**src/rtl/l2_bus_pkg.sv**
```systemverilog
// Shared constants and types for the L2 bus arbiter.
// Holds opcode encodings, hit codes and the FSM state type.
package l2_bus_pkg;

    localparam logic [6:0] OPC_LOAD  = 7'b0000011;
    localparam logic [6:0] OPC_STORE = 7'b0100011;
    localparam logic [6:0] OPC_NOP   = 7'b0000000;

    localparam logic [1:0] HIT_CODE_HIT  = 2'b10;
    localparam logic [1:0] HIT_CODE_MISS = 2'b01;
    localparam logic [1:0] HIT_CODE_NONE = 2'b00;

    typedef enum logic [1:0] {
        IDLE  = 2'd0,
        ISSUE = 2'd1,
        RESP  = 2'd2
    } state_t;

    // Only loads and stores reach the L2; anything else becomes a no-op.
    function automatic logic [6:0] filter_opc(input logic [6:0] opc);
        return (opc == OPC_LOAD || opc == OPC_STORE) ? opc : OPC_NOP;
    endfunction

endpackage

```
**src/rtl/l2_bus_arbiter_rr.sv**
```systemverilog
// Round-robin winner select for the L2 bus arbiter.
// Pointer holds the last winner; search starts one past it.
module rr_arbiter #(
    parameter int N  = 2,
    parameter int IW = $clog2(N)
) (
    input  logic          clk,
    input  logic          reset,
    input  logic [N-1:0]  req,
    input  logic          update,
    input  logic [IW-1:0] next_ptr,
    output logic          any,
    output logic [IW-1:0] winner
);

    logic [IW-1:0] ptr;
    logic [IW-1:0] idx;

    // First requester after the pointer, wrapping around.
    always_comb begin
        any    = 1'b0;
        winner = '0;
        idx    = '0;
        for (int k = 1; k <= N; k++) begin
            idx = IW'((int'(ptr) + k) % N);
            if (!any && req[idx]) begin
                any    = 1'b1;
                winner = idx;
            end
        end
    end

    // Reset points at the last core so core 0 wins first.
    always_ff @(posedge clk or negedge reset) begin
        if (!reset) begin
            ptr <= IW'(N - 1);
        end else if (update) begin
            ptr <= next_ptr;
        end
    end

endmodule

```
**src/rtl/l2_bus_arbiter.sv**
```systemverilog
// Round-robin front end between NUM_CORES cores and the L2 bus.
// Optional store snoop broadcast: define L2_BUS_SNOOP_EN.
module l2_bus_arbiter #(
    parameter int NUM_CORES = 2,
    parameter int ADDR_W    = 32,
    parameter int DATA_W    = 32
) (
    input  logic                        clk,
    input  logic                        reset,
    input  logic [NUM_CORES-1:0]        core_req,
    input  logic [NUM_CORES*7-1:0]      core_opcode,
    input  logic [NUM_CORES*ADDR_W-1:0] core_addr,
    input  logic [NUM_CORES*DATA_W-1:0] core_wdata,
    output logic [NUM_CORES-1:0]        core_grant,
    output logic [NUM_CORES-1:0]        core_done,
    output logic [DATA_W-1:0]           core_rdata,
    output logic [1:0]                  core_hit,
    output logic [6:0]                  opcode_out,
    output logic [ADDR_W-1:0]           bus_address_out,
    output logic [DATA_W-1:0]           bus_data_out,
    input  logic [DATA_W-1:0]           data_from_L2,
    input  logic [1:0]                  cache_hit_in,
`ifdef L2_BUS_SNOOP_EN
    output logic                        snoop_valid,
    output logic [ADDR_W-1:0]           snoop_addr,
`endif
    output logic                        busy
);

    import l2_bus_pkg::*;

    localparam int IW = $clog2(NUM_CORES);

    state_t        state;
    logic [IW-1:0] win_idx;
    logic [IW-1:0] gnt_idx;
    logic          req_any;
    logic          ptr_upd;
    logic [6:0]    lat_opc;
    logic [6:0]    sel_opc;
    logic [ADDR_W-1:0] sel_addr;
    logic [DATA_W-1:0] sel_wdata;

    assign ptr_upd = (state == ISSUE);

    rr_arbiter #(.N(NUM_CORES)) u_rr (
        .clk      (clk),
        .reset    (reset),
        .req      (core_req),
        .update   (ptr_upd),
        .next_ptr (gnt_idx),
        .any      (req_any),
        .winner   (win_idx)
    );

    // Mux the winning core's request fields, illegal opcodes squashed.
    always_comb begin
        sel_opc   = OPC_NOP;
        sel_addr  = '0;
        sel_wdata = '0;
        for (int i = 0; i < NUM_CORES; i++) begin
            if (win_idx == IW'(i)) begin
                sel_opc   = filter_opc(core_opcode[i*7 +: 7]);
                sel_addr  = core_addr[i*ADDR_W +: ADDR_W];
                sel_wdata = core_wdata[i*DATA_W +: DATA_W];
            end
        end
    end

    // IDLE -> ISSUE -> RESP transaction FSM with registered bus outputs.
    always_ff @(posedge clk or negedge reset) begin
        if (!reset) begin
            state           <= IDLE;
            gnt_idx         <= '0;
            lat_opc         <= OPC_NOP;
            core_grant      <= '0;
            core_done       <= '0;
            core_rdata      <= '0;
            core_hit        <= HIT_CODE_NONE;
            opcode_out      <= OPC_NOP;
            bus_address_out <= '0;
            bus_data_out    <= '0;
            busy            <= 1'b0;
`ifdef L2_BUS_SNOOP_EN
            snoop_valid     <= 1'b0;
            snoop_addr      <= '0;
`endif
        end else begin
            unique case (state)
                IDLE: begin
                    if (req_any) begin
                        state           <= ISSUE;
                        gnt_idx         <= win_idx;
                        lat_opc         <= sel_opc;
                        opcode_out      <= sel_opc;
                        bus_address_out <= sel_addr;
                        bus_data_out    <= sel_wdata;
                        core_grant      <= NUM_CORES'(1) << win_idx;
                        busy            <= 1'b1;
`ifdef L2_BUS_SNOOP_EN
                        snoop_valid     <= (sel_opc == OPC_STORE);
                        snoop_addr      <= (sel_opc == OPC_STORE) ? sel_addr : '0;
`endif
                    end
                end
                ISSUE: begin
                    state           <= RESP;
                    opcode_out      <= OPC_NOP;
                    bus_address_out <= '0;
                    bus_data_out    <= '0;
                    core_done       <= core_grant;
                    core_rdata      <= (lat_opc == OPC_LOAD) ? data_from_L2 : '0;
                    core_hit        <= (lat_opc == OPC_NOP) ? HIT_CODE_NONE : cache_hit_in;
`ifdef L2_BUS_SNOOP_EN
                    snoop_valid     <= 1'b0;
                    snoop_addr      <= '0;
`endif
                end
                RESP: begin
                    state      <= IDLE;
                    core_done  <= '0;
                    core_grant <= '0;
                    busy       <= 1'b0;
                end
                default: begin
                    state <= IDLE;
                end
            endcase
        end
    end

endmodule

```
**config.mk**
```make
export PLATFORM = asap7
export DESIGN_NAME = l2_bus_arbiter
export DESIGN_NICKNAME = d
export VERILOG_FILES = /design/src/rtl/l2_bus_pkg.sv /design/src/rtl/l2_bus_arbiter_rr.sv /design/src/rtl/l2_bus_arbiter.sv
export SDC_FILE = /design/constraint.sdc
export NUM_CORES = 1
export LEC_CHECK = 0
export BUFFER_PORTS_ARGS = -buffer_cell BUFx2_ASAP7_75t_R
export CORE_MARGIN = 1.5
export CORE_UTILIZATION = 30
export CORNER = TC
export CTS_CLUSTER_SIZE = 10
export DETAILED_ROUTE_END_ITERATION = 12
export SLEW_MARGIN = 40
export SYNTH_ARGS = -nofsm -noshare
export SYNTH_HDL_FRONTEND = slang
export SYNTH_HIERARCHICAL = 1
export SYNTH_MINIMUM_KEEP_SIZE = 0
export SYNTH_SLANG_ARGS = --single-unit
```
**constraint.sdc**
```tcl
# times in ps, capacitances in fF
create_clock -name clk -period 355 [get_ports clk]
set_clock_uncertainty 10 [all_clocks]
set_input_delay 88.75 -clock clk [delete_from_list [all_inputs] [get_ports clk]]
set_output_delay 88.75 -clock clk [all_outputs]
set_load 5 [all_outputs]
```
==> results by stage, run 1 <==
Detailed routing:
- The M3 layer wire length in the routed design is 878 um.
- After detailed routing, no signal wire sits above M5.
- The number of design-rule violations left by the first detailed-router iteration is 154.
- The first detailed-routing pass ran for 3 iterations.
- For this block, wires on M2 add up to 855 um.
- The post-detailed-route count of antenna-violating nets is 0.
- After detailed routing, the number of vias per cell comes to 6.324.
- After detailed routing, the M4 layer carries 296 um of wire.
- For this block, the via count after detailed routing is 6261.
- Dividing the detail-routed wire length by the instance count gives 2.262 um.
- The post-detailed-routing wire length is 2.239 mm.
- In the routed design, unresolved DRC markers number 0.

Power:
- Of the total power, registers draw 0.325.
- The internal power of the cells totals 1.006 mW.
- Summed over all cells, the static leakage comes to 70.01 nW.
- The share of total power dissipated in combinational logic is 0.554.
- The power per cell area is 17070 nW/um^2.
- The design draws 1.789 mW.
- Of the total power, the share spent switching nets is 0.4377.
- VDD sags by at most 0.004746 V.
- The switching power is 0.7832 mW.
- The share of total power dissipated in the clock network is 0.121.

STA:
- The count of final hold-check violations came to 0.
- The smallest clock period supported by the final layout is computed as 304.5 ps.
- In this run the tightest slew margin relative to its limit is 0.4503.
- The transition time at the pin with the least slew margin is 175.9 ps.
- The maximum achievable frequency is 3.284 GHz.
- The share of the clock period used by the worst path after layout is 0.8578.
- Setup violations remaining at the end of the flow were counted as 0.
- Setup repair after global routing left no endpoint under its margin.
- The final count of pins violating max slew is 0.
- The final sum of negative setup slack is 0 ps.
- Hold timing on the final database bottoms out at a slack of 8.157 ps.

Clock network:
- The number of setup buffers added after CTS is 0.
- The CTS sink count is 111.
- The total of cells resized after clock tree synthesis is 0.
- The clock-pin slew on the worst setup and hold paths is 36 ps.
- At the later pin of the worst-skew pair, clock insertion delay measures 67 ps.
- The CTS tree is done.
- No sink is reached through more buffers than the 2 on the longest clock path.
- The cell at the root of the clock tree is BUFx4_ASAP7_75t_R.
- The H-tree was split into 3 levels.
- The count of hold buffers inserted by post-cts repair is 0.
- The number of clock buffers added by TritonCTS is 9.

Worst setup path:
- The slowest stage of the critical path belongs to the cell DFFASRHQNx1_ASAP7_75t_R.
- The arrival time of data at the critical path endpoint is 357 ps.
- The maximum single-stage delay on the critical path is 98 ps.
- The kind of launch point of the worst setup path is a register.
- The critical path is of the register to register type.
- Walking the worst path, the cells encountered are AND2x4 > NAND2x2 > INVx4 > AND2x4 > AO222x2.
- By instance count, the cell type seen most on the critical path is AND2x4_ASAP7_75t_R.
- The data required time of the worst path is 408 ps.
- STA classifies the critical path endpoint as a register.
- In this run the worst path has a maximum fanout of 39.

Yosys:
- The adder and majority cell fraction of the synthesized area is 0.
- The fraction of registers with async set/reset is 1.000.
- After synthesis, the cell types taking the most area are DFFASRHQNx1_ASAP7_75t_R, AO222x2_ASAP7_75t_R, AO21x1_ASAP7_75t_R, INVx1_ASAP7_75t_R, AO22x2_ASAP7_75t_R.
- The top cell type by total area after synthesis is DFFASRHQNx1_ASAP7_75t_R.
- The fraction of the mapped netlist area in compound gates is 0.2430.
- For this run, the number of Yosys warnings is 33.
- A synthesized cell averages 0.1554 um^2.
- The xor-xnor portion of the synthesized cell area is 0.
- The netlist area before placement is 76.01 um^2.
- The number of standard cells after synthesis is 489.
- The flip-flop and latch count after synthesis is 111.
- The combinational family with the most area after synthesis is compound AO/OA/AOI/OAI gates.
- The simple-gate portion of the synthesized area is 0.08786.
- The share of the synthesized area in the top cell type is 0.5536.
- The share of the Yosys chip area taken by registers is 0.5536.
- For this run, the leading register cell type out of synthesis is DFFASRHQNx1_ASAP7_75t_R.
- Synthesis instantiated 32 different standard cells from the library.

Final layout:
- The filler cell count in the final layout is 1298.
- 0 antenna diodes ended up in the layout.
- For this run, the post-layout net count is 1049.
- The library cells used most frequently in the layout, excluding fill and tap cells, are BUFx2_ASAP7_75t_R, INVx1_ASAP7_75t_R, DFFASRHQNx1_ASAP7_75t_R, TIEHIx1_ASAP7_75t_R, AO21x1_ASAP7_75t_R.
- Relative to the synthesized area, the layout overhead comes to 37.94%.
- The ratio of cells with drive above 1 in the final layout is 0.4840.
- The area of all sequential standard cells is 42.08 um^2.
- The count of non-filler cells in the finished layout is 990.
- Once layout is done, the placed cells without fillers occupy 104.8 um^2.
- The area of combinational cells with multiple inputs is 25.15 um^2.
- Leaving out fill and tap cells, the most frequent cell in the layout is BUFx2_ASAP7_75t_R.

Placement:
- During placement, the flow inserted port buffers numbering 285.
- The number of placed instances, taps included, is 974.
- The wire-length estimate of the detail-placed layout is 1.713 mm.
- The instance area after placement is 102.9 um^2.
- The final estimated routing congestion in global placement is 0.5475.

Floorplan:
- The floorplan step set the die width to 18.92 um.
- The height of the chip is 18.92 um.
- The core region area is 248.6 um^2.
- The floorplan has 58 rows.
- For this configuration, the core starts out at a cell density of 0.3057.
- In this run the count of I/O pins placed on the die edge is 290.
- The die covers 357.9 um^2.

GRT:
- The pin count of the biggest net entering global routing is 67.
- In the global route stage, overall resource usage came out at 0.07348.
- The number of global-route vias before repair is 5818.
- After global routing the overflow that remains totals 0.
- The first global-routing pass estimated 3.339 mm of wire.

Status:
- The flow ran to the end, and the final reports show no timing, DRC or antenna violations.

Flow run:
- The reported max-cap violation count is 0.

Hold path:
- The tightest min-delay check is of the input port to async pin type.
final cells by class:
| type | count | area share |
|---|---|---|
| clock buffer | 12 | 0.01432 |
| timing repair buffer | 297 | 0.2111 |
| multi-input combinational | 219 | 0.2399 |
| tie | 115 | 0.04798 |
| inverter | 116 | 0.04909 |
| clock inverter | 4 | 0.004033 |
| sequential | 111 | 0.4013 |
| tap | 116 | 0.03226 |
cell usage after synthesis (2+ instances only):
library cell,n
OA21x2_ASAP7_75t_R,4
BUFx12f_ASAP7_75t_R,2
AND3x1_ASAP7_75t_R,27
BUFx3_ASAP7_75t_R,6
INVx1_ASAP7_75t_R,113
AO21x1_ASAP7_75t_R,58
TIEHIx1_ASAP7_75t_R,2
AO22x2_ASAP7_75t_R,30
NAND2x1_ASAP7_75t_R,5
OAI22x1_ASAP7_75t_R,2
AO222x2_ASAP7_75t_R,39
OR4x1_ASAP7_75t_R,2
BUFx2_ASAP7_75t_R,30
AND2x4_ASAP7_75t_R,2
OR3x1_ASAP7_75t_R,2
AOI21x1_ASAP7_75t_R,2
AND2x2_ASAP7_75t_R,28
NOR2x1_ASAP7_75t_R,6
AO22x1_ASAP7_75t_R,4
AO32x1_ASAP7_75t_R,2
DFFASRHQNx1_ASAP7_75t_R,111
INVx2_ASAP7_75t_R,2
power groups by stage:
| stage | clock network, mW | logic (mW) | registers [mW] |
|---|---|---|---|
| global route | 0.232 | 1.04 | 0.588 |
| finish | 0.216 | 0.992 | 0.581 |
| global placement | 0 | 0.997 | 0.591 |
| detailed placement | 0 | 1.00 | 0.592 |
| CTS | 0.223 | 1.00 | 0.582 |
| floorplan | 0 | 0.774 | 0.581 |
per-layer routing:
metal,global-route usage,vias to the layer above
M1,-,2294
M2,0.1616,3336
M3,0.1194,460
M4,0.04622,171
M5,0.04215,0
M6,0,0
M7,0,-
flip-flops by register name, indices dropped and copies added, names as in the netlist:
name	cells
bus_address_out	32
bus_data_out	32
core_rdata	32
core_done	2
core_grant	2
core_hit	2
lat_opc	2
opcode_out	2
state	2
busy	1
gnt_idx	1
u_rr/ptr	1
worst max-delay path, delay by kind of cell, from the launching register on:
kind,cells,cell delay [ps]
and+or+nand+nor,3,93
buffers and inverters,1,13
DFF,1,98
AOI/OAI and AO/OA,1,61
worst paths after layout:
kind	startpoint	to	slack, ps	depth (start not counted)
max	state[0]	bus_data_out[0]	50	5
min	reset	bus_address_out[23]	8	1
max reg2reg	state[0]	bus_data_out[0]	50	5
min reg2reg	gnt_idx	gnt_idx	49	1
max in group asynchronous	reset	bus_address_out[6]	216	2
min in group clk	data_from_L2[27]	core_rdata[27]	21	2
cells by family (layout without fill, tap and decap cells):
logic type | Yosys count | after routing
other | 3 | 115
AO/OA/AOI/OAI | 145 | 145
AND/OR/NAND/NOR | 74 | 74
flip-flops | 111 | 111
buffers and inverters | 156 | 429
through the flow:
stage	utilization	worst slack, ps
6_report	0.4217	50.47
4_1_cts	0.4217	53.37
5_1_grt	0.4217	41.71
3_3_place_gp	0.4140	35.92
3_5_place_dp	0.4140	33.53
2_1_floorplan	-	55.49
Power figures use the tool's default switching activity.
==> run 2: changes to the inputs <==
SYNTH_HIERARCHICAL = unset   (was 1)
SYNTH_MINIMUM_KEEP_SIZE = unset   (was 0)
==> results by stage, run 2 <==
Status:
- The run finished with clean final reports.

Worst setup path:
- The category of the most critical setup path is register to register.
- STA classifies the critical path startpoint as a register.
- The arrival time of data at the critical path endpoint is 347 ps (-10 ps).
- The maximum single-stage delay on the critical path came to 107 ps (+9 ps).
- Walking the worst path, the cells encountered are NAND2x1 > AND3x1 > BUFx6f > AO222x2.
- The worst-path cell with the longest stage delay is DFFASRHQNx1_ASAP7_75t_R.
- The buffers plus inverters on the worst setup path was 1 (unchanged).
- The worst setup path is captured at a register.
- The maximum fanout along the worst path is 55 (+41%).
- The family with the most delay on the worst path is flip-flops.
- The data required time of the worst path is 394 ps (-13 ps).

Final layout:
- The largest registers in the layout are bus_address_out: 32 flops, bus_data_out: 32 flops, core_rdata: 32 flops.
- The ratio of cells with drive above 1 in the final layout is 0.4772 (-0.006737).
- Leaving out fill and tap cells, the most frequent cell in the layout is BUFx2_ASAP7_75t_R.
- The filler cell count in the final layout is 1215 (-6.4%).
- Leaving out fill and tap cells, the most frequent cells in the layout are BUFx2_ASAP7_75t_R, INVx1_ASAP7_75t_R, DFFASRHQNx1_ASAP7_75t_R, TIEHIx1_ASAP7_75t_R, AO222x2_ASAP7_75t_R.
- The area growth from synthesis to final layout is 40.69%.
- The number of nets in the layout came to 988 (-5.8%).
- The diode insertion count for antenna repair is 0 (unchanged).
- The count of non-filler cells in the finished layout is 925 (-6.6%).

Yosys:
- The distinct cell type count of the synthesized netlist came to 26 (-19%).
- The top cell type by total area after synthesis is DFFASRHQNx1_ASAP7_75t_R.
- The fraction of registers with async set/reset came to 1.000 (unchanged).
- Among all flip-flop cells after synthesis, the most frequent one is DFFASRHQNx1_ASAP7_75t_R.
- By count the netlist is led by DFFASRHQNx1_ASAP7_75t_R, INVx1_ASAP7_75t_R, AO222x2_ASAP7_75t_R.
- The part of the Yosys area used for sequential elements is 0.5868 (+0.03321).
- The synthesis warning total is 1 (-97%).
- Ranked by total cell area, the synthesized netlist is headed by DFFASRHQNx1_ASAP7_75t_R, AO222x2_ASAP7_75t_R, INVx1_ASAP7_75t_R, AO22x1_ASAP7_75t_R, BUFx2_ASAP7_75t_R.
- The flip-flop and latch count after synthesis came to 111 (unchanged).
- The netlist area before placement came to 71.70 um^2 (-5.7%).
- The synthesized area per cell is 0.1691 um^2 (+8.8%).
- The number of standard cells after synthesis came to 424 (-13%).
- The share of the synthesized area in the top cell type was 0.5868 (+0.03321).

Power:
- The power per cell area was 15690 nW/um^2 (-8.1%).
- The switching part of the total power is 0.4398 (+0.002038).
- The leakage dissipation is 66.35 nW (-5.2%).
- The internal power came to 0.8866 mW (-12%).
- The total power of the final layout is 1.583 mW (-12%).
- The switching power was 0.6960 mW (-11%).
- The clock power share was 0.133 (+0.012).
- The part of the power in combinational logic is 0.531 (-0.023).
- The sequential group share of total power came to 0.336 (+0.011).
- The worst supply voltage drop on vdd is 0.004988 V (+5.1%).

STA:
- The worst hold slack is 14.32 ps (+6.161 ps).
- Setup repair after global routing left no endpoint under its margin.
- The final sum of negative setup slack is 0 ps (unchanged).
- The worst setup margin is 47.38 ps (-3.083 ps).
- The maximum achievable frequency was 3.251 GHz (-1.0%).
- The number of failing setup endpoints in the final timing report came to 0 (unchanged).
- The share of the clock period used by the worst path after layout is 0.8665 (+0.008686).
- The relative slew slack was 0.4974 (+0.04705).
- The final count of pins violating max slew is 0 (unchanged).
- The final critical-path required period is 307.6 ps (+3.084 ps).
- The count of final hold-check violations was 0 (unchanged).
- The transition time at the pin with the least slew margin is 160.8 ps (-15.06 ps).

Detailed routing:
- The wire length per cell came to 2.373 um (+4.9%).
- The detailed-route vias per instance came to 6.643 (+5.0%).
- The routed via count is 6145 (-1.9%).
- The post-detailed-route count of antenna-violating nets is 0 (unchanged).
- The post-detailed-routing wire length came to 2.195 mm (-2.0%).
- The number of design-rule violations left by the first detailed-router iteration was 118 (-23%).
- The length of the first detailed-routing pass in iterations is 4 (+1).
- The number of remaining DRC errors came to 0 (unchanged).

Floorplan:
- The core region area came to 233.5 um^2 (-6.1%).
- The initial core utilization is 0.3071 (+0.001352).
- The number of placement rows came to 56 (-3.4%).
- The area enclosed by the die boundary is 340.8 um^2 (-4.8%).
- The horizontal die dimension is 18.46 um (-2.4%).
- The total I/O pin count is 290 (unchanged).
- The height of the chip is 18.46 um (-2.4%).

Clock network:
- The deepest level of the CTS H-tree is 3 (unchanged).
- The latest clock arrival within the worst-skew pair is 67 ps (about the same).
- The cell at the root of the clock tree is BUFx4_ASAP7_75t_R.
- The total clock buffers created by CTS is 9 (unchanged).
- The post-CTS setup buffer count is 0 (unchanged).
- The count of hold buffers inserted by post-cts repair is 0 (unchanged).
- The total of cells resized after clock tree synthesis was 0 (unchanged).
- The CTS sink count was 111 (unchanged).
- The CTS tree is done.
- The maximum clock insertion buffer count was 2 (unchanged).
- The clock-pin slew on the worst setup and hold paths was 34 ps (-3 ps).

Placement:
- The final estimated routing congestion in global placement is 0.5366 (-2.0%).
- The cell total after placement is 909 (-6.7%).
- The worst setup slack after placement is 49.93 ps (+16.39 ps).
- The detailed-placement wirelength estimate is 1.683 mm (-1.8%).
- The number of buffers inserted by port buffering is 285 (unchanged).

Hold path:
- The tightest min-delay check is of the input port to async pin type.

GRT:
- The total routing resource utilization after global routing is 0.07532 (+0.001839).
- The global-route wire length before repair was 3.260 mm (-2.4%).
- The number of global-route vias before repair came to 5644 (-3.0%).
- The pin count of the biggest net entering global routing came to 67 (unchanged).
- The final global-route overflow total came to 0 (unchanged).

Flow run:
- The reported max-cap violation count is 0 (unchanged).
[run 2: cell types whose count changed in the layout (fill, tap and decap cells not counted), moves of 5 or more]
| cell | change |
|---|---|
| AND2x2_ASAP7_75t_R | -26 |
| OAI21x1_ASAP7_75t_R | +5 |
| AND3x1_ASAP7_75t_R | -23 |
| AO21x1_ASAP7_75t_R | -43 |
| AO22x1_ASAP7_75t_R | +31 |
| AO222x2_ASAP7_75t_R | +14 |
| AO32x1_ASAP7_75t_R | +9 |
| AO22x2_ASAP7_75t_R | -30 |
| OA211x2_ASAP7_75t_R | +14 |
[run 2: logic make-up after synthesis]
group                  share of synthesized area
AOI/OAI and AO/OA                         0.2668
buffers and inverters                     0.1137
DFF                                       0.5868
other                                   0.001220
and+or+nand+nor                          0.03152
[run 2: power by group through the flow]
stage / clock [mW] / combinational, mW / sequential, mW
floorplan: 0 / 0.630 / 0.536
global placement: 0 / 0.844 / 0.543
detailed placement: 0 / 0.844 / 0.543
CTS: 0.216 / 0.847 / 0.533
global route: 0.227 / 0.876 / 0.539
finish: 0.210 / 0.840 / 0.532
[run 2: through the flow]
| step | utilization | instance area [um^2] |
|---|---|---|
| detailed placement | 0.4241 | 99.04 |
| finish | 0.4320 | 100.9 |
| floorplan | - | 76.65 |
| global placement | 0.4241 | 99.04 |
| global route | 0.4320 | 100.9 |
| CTS | 0.4320 | 100.9 |
[run 2: routing by layer]
| metal | global-route usage | vias to the layer above | wire length [um] |
|---|---|---|---|
| M7 | 0 | - | 0 |
| M5 | 0.04297 | 2 | 196 |
| M6 | 0 | 0 | 0 |
| M4 | 0.04491 | 162 | 331 |
| M3 | 0.1215 | 510 | 855 |
| M2 | 0.1689 | 3316 | 813 |
| M1 | - | 2155 | - |
[run 2: cell type report]
class | count | area [um^2] | share of cell area
Sequential cell | 111 | 42.08 | 0.4171
Clock buffer | 12 | 1.400 | 0.01387
Clock inverter | 4 | 0.4374 | 0.004336
Inverter | 113 | 4.972 | 0.04928
Timing Repair Buffer | 297 | 22.31 | 0.2211
Tie cell | 115 | 5.030 | 0.04986
Multi-Input combinational cell | 161 | 21.39 | 0.2120
Tap cell | 112 | 3.266 | 0.03237
[run 2: path summary, 6_finish.rpt]
path / cells past startpoint / startpoint / end / slack [ps]
worst min register to register: 1 / core_grant[0] / core_grant[0] / 46
min in group clk: 2 / data_from_L2[22] / core_rdata[22] / 23
worst min-delay path: 1 / reset / bus_data_out[4] / 14
worst max-delay path: 4 / u_rr.ptr / bus_data_out[14] / 47
max in group asynchronous: 2 / reset / bus_data_out[14] / 208
worst max register to register: 4 / u_rr.ptr / bus_data_out[14] / 47
==> run 3: changes to the inputs <==
clock period = 397 ps   (was 355 ps; I/O delays follow)
==> results by stage, run 3 (synthesis results as in run 2) <==
Power:
- The leakage dissipation is 64.71 nW (-2.5%).
- The worst supply voltage drop on vdd is 0.004129 V (-17%).
- The power per cell area is 13810 nW/um^2 (-12%).
- The total power of the final layout is 1.378 mW (-13%).

Detailed routing:
- The length of the first detailed-routing pass in iterations was 3 (-1).
- The detailed-route vias per instance was 6.640 (about the same).
- The number of design-rule violations left by the first detailed-router iteration came to 113 (-4.2%).
- The routed wire length on M4 is 337 um (+1.8%).
- The M3 layer wire length in the routed design is 853 um (-0.23%).
- The post-detailed-routing wire length is 2.194 mm (about the same).
- The sum of routed wire segments on M2 is 807 um (-0.74%).
- The routed via count is 6089 (-0.91%).
- The number of remaining DRC errors is 0 (unchanged).
- The post-detailed-route count of antenna-violating nets came to 0 (unchanged).
- The wire length per cell was 2.393 um (+0.83%).

STA:
- The transition time at the pin with the least slew margin is 142.5 ps (-18.37 ps).
- The relative slew slack is 0.5548 (+0.05740).
- The final critical-path required period is 325.4 ps (+17.82 ps).
- The final count of pins violating max slew is 0 (unchanged).
- The final sum of negative setup slack is 0 ps (unchanged).
- The number of failing setup endpoints in the final timing report is 0 (unchanged).
- Setup repair after global routing left no endpoint under its margin.
- The maximum achievable frequency is 3.073 GHz (-5.5%).
- The share of the clock period used by the worst path after layout is 0.8197 (-0.04679).
- The count of final hold-check violations came to 0 (unchanged).

Floorplan:
- The number of placement rows is 56 (unchanged).
- The horizontal die dimension is 18.46 um (unchanged).
- The area enclosed by the die boundary came to 340.8 um^2 (unchanged).
- The total I/O pin count was 290 (unchanged).
- The initial core utilization is 0.3071 (unchanged).
- The core region area is 233.5 um^2 (unchanged).
- The height of the chip is 18.46 um (unchanged).

Clock network:
- The total of cells resized after clock tree synthesis is 0 (unchanged).
- TritonCTS built the clock tree.
- The latest clock arrival within the worst-skew pair is 67 ps (about the same).
- The CTS sink count came to 111 (unchanged).
- The clock-pin slew on the worst setup and hold paths is 32 ps (-2 ps).
- The post-CTS setup buffer count was 0 (unchanged).
- The root buffer cell chosen for the clock tree is BUFx4_ASAP7_75t_R.
- The maximum clock insertion buffer count is 2 (unchanged).
- The total clock buffers created by CTS was 9 (unchanged).
- The deepest level of the CTS H-tree was 3 (unchanged).
- The count of hold buffers inserted by post-cts repair was 0 (unchanged).

Final layout:
- The filler cell count in the final layout is 1179 (-3.0%).
- The diode insertion count for antenna repair came to 0 (unchanged).
- The count of non-filler cells in the finished layout is 917 (-0.86%).
- The area growth from synthesis to layout is 39.16%.
- The number of nets in the layout is 983 (-0.51%).
- The largest registers in the layout are bus_address_out: 32 flops, bus_data_out: 32 flops, core_rdata: 32 flops.
- The top cell types in the final layout, fill and taps aside, are BUFx2_ASAP7_75t_R, INVx1_ASAP7_75t_R, DFFASRHQNx1_ASAP7_75t_R, TIEHIx1_ASAP7_75t_R, AO222x2_ASAP7_75t_R.
- The ratio of cells with drive above 1 in the final layout came to 0.4720 (-0.005195).
- Leaving out fill and tap cells, the most frequent cell in the layout is BUFx2_ASAP7_75t_R.

Hold path:
- The path type of the worst min-delay path is input port to async pin.

Status:
- The flow ran to the end, and the final reports show no timing, DRC or antenna violations.

Worst setup path:
- The category of the most critical setup path is register to register.
- The maximum fanout along the worst path came to 56 (+1.8%).
- The element type at the critical path end is a register.
- The kind of launch point of the worst setup path is a register.
- The arrival time of data at the critical path endpoint is 377 ps (+30 ps).
- The data required time of the worst path is 449 ps (+54 ps).

Placement:
- The detailed-placement wirelength estimate was 1.666 mm (-0.99%).
- The cell total after placement is 904 (-0.55%).
- The number of buffers inserted by port buffering is 285 (unchanged).
- The final estimated routing congestion in global placement is 0.5388 (+0.41%).

GRT:
- The pin count of the biggest net entering global routing is 67 (unchanged).
- The final global-route overflow total was 0 (unchanged).
- The total routing resource utilization after global routing is 0.07315 (-0.002164).
- The global-route wire length before repair is 3.143 mm (-3.6%).
- The number of global-route vias before repair is 5333 (-5.5%).

Flow run:
- The reported max-cap violation count is 0 (unchanged).
-- run 3: cell types whose count changed in the layout (fill, tap and decap cells not counted), moves of 2 or more --
cell	delta
BUFx10_ASAP7_75t_R	-5
BUFx3_ASAP7_75t_R	-5
BUFx6f_ASAP7_75t_R	+3
INVx3_ASAP7_75t_R	+2
INVx5_ASAP7_75t_R	-2
-- run 3: cell type report --
type | count | area [um^2] | area share
multi-input combinational | 161 | 21.39 | 0.2143
tie | 115 | 5.030 | 0.05041
inverter | 113 | 4.972 | 0.04982
clock buffer | 10 | 1.094 | 0.01096
tap | 112 | 3.266 | 0.03273
timing repair buffer | 292 | 21.70 | 0.2174
sequential | 111 | 42.08 | 0.4217
clock inverter | 3 | 0.2624 | 0.002630
-- run 3: per-layer routing --
layer | GRT usage | part of all wire | up-vias
M7 | 0 | 0 | -
M6 | 0 | 0 | 0
M5 | 0.04074 | 0.089 | 0
M4 | 0.04446 | 0.15 | 160
M3 | 0.1155 | 0.39 | 565
M2 | 0.1670 | 0.37 | 3222
M1 | - | - | 2142
-- run 3: path summary, 6_finish.rpt --
path | from | end | slack (ps) | cells past startpoint
min in group clk | data_from_L2[8] | core_rdata[8] | 36 | 2
hold / removal | reset | bus_address_out[20] | 32 | 1
hold reg to reg | core_grant[0] | core_grant[0] | 47 | 1
setup reg to reg | state[0] | bus_data_out[17] | 72 | 4
setup / recovery | state[0] | bus_data_out[17] | 72 | 4
max in group asynchronous | reset | bus_data_out[14] | 230 | 2
-- run 3: metrics by stage --
stage / hold WS [ps] / setup slack (ps) / util / instance area [um^2]
floorplan: 44.21 / 135.0 / - / 76.65
global placement: 46.99 / 70.57 / 0.4215 / 98.43
detailed placement: 47.27 / 70.32 / 0.4215 / 98.43
CTS: 31.60 / 89.93 / 0.4273 / 99.79
global route: 28.30 / 70.85 / 0.4273 / 99.79
finish: 31.87 / 71.56 / 0.4273 / 99.79
-- run 3: worst max-delay path, stage by stage (launching register included) --
cell,delay (ps)
DFFASRHQNx1_ASAP7_75t_R,98
AND2x4_ASAP7_75t_R,44
OA211x2_ASAP7_75t_R,43
BUFx6f_ASAP7_75t_R,30
AO222x2_ASAP7_75t_R,62
-- run 3: where the power goes --
group | switching (mW) | internal (mW)
sequential | 0.0521 | 0.431
combinational | 0.453 | 0.282
clock | 0.106 | 0.0538
total | 0.611 | 0.767
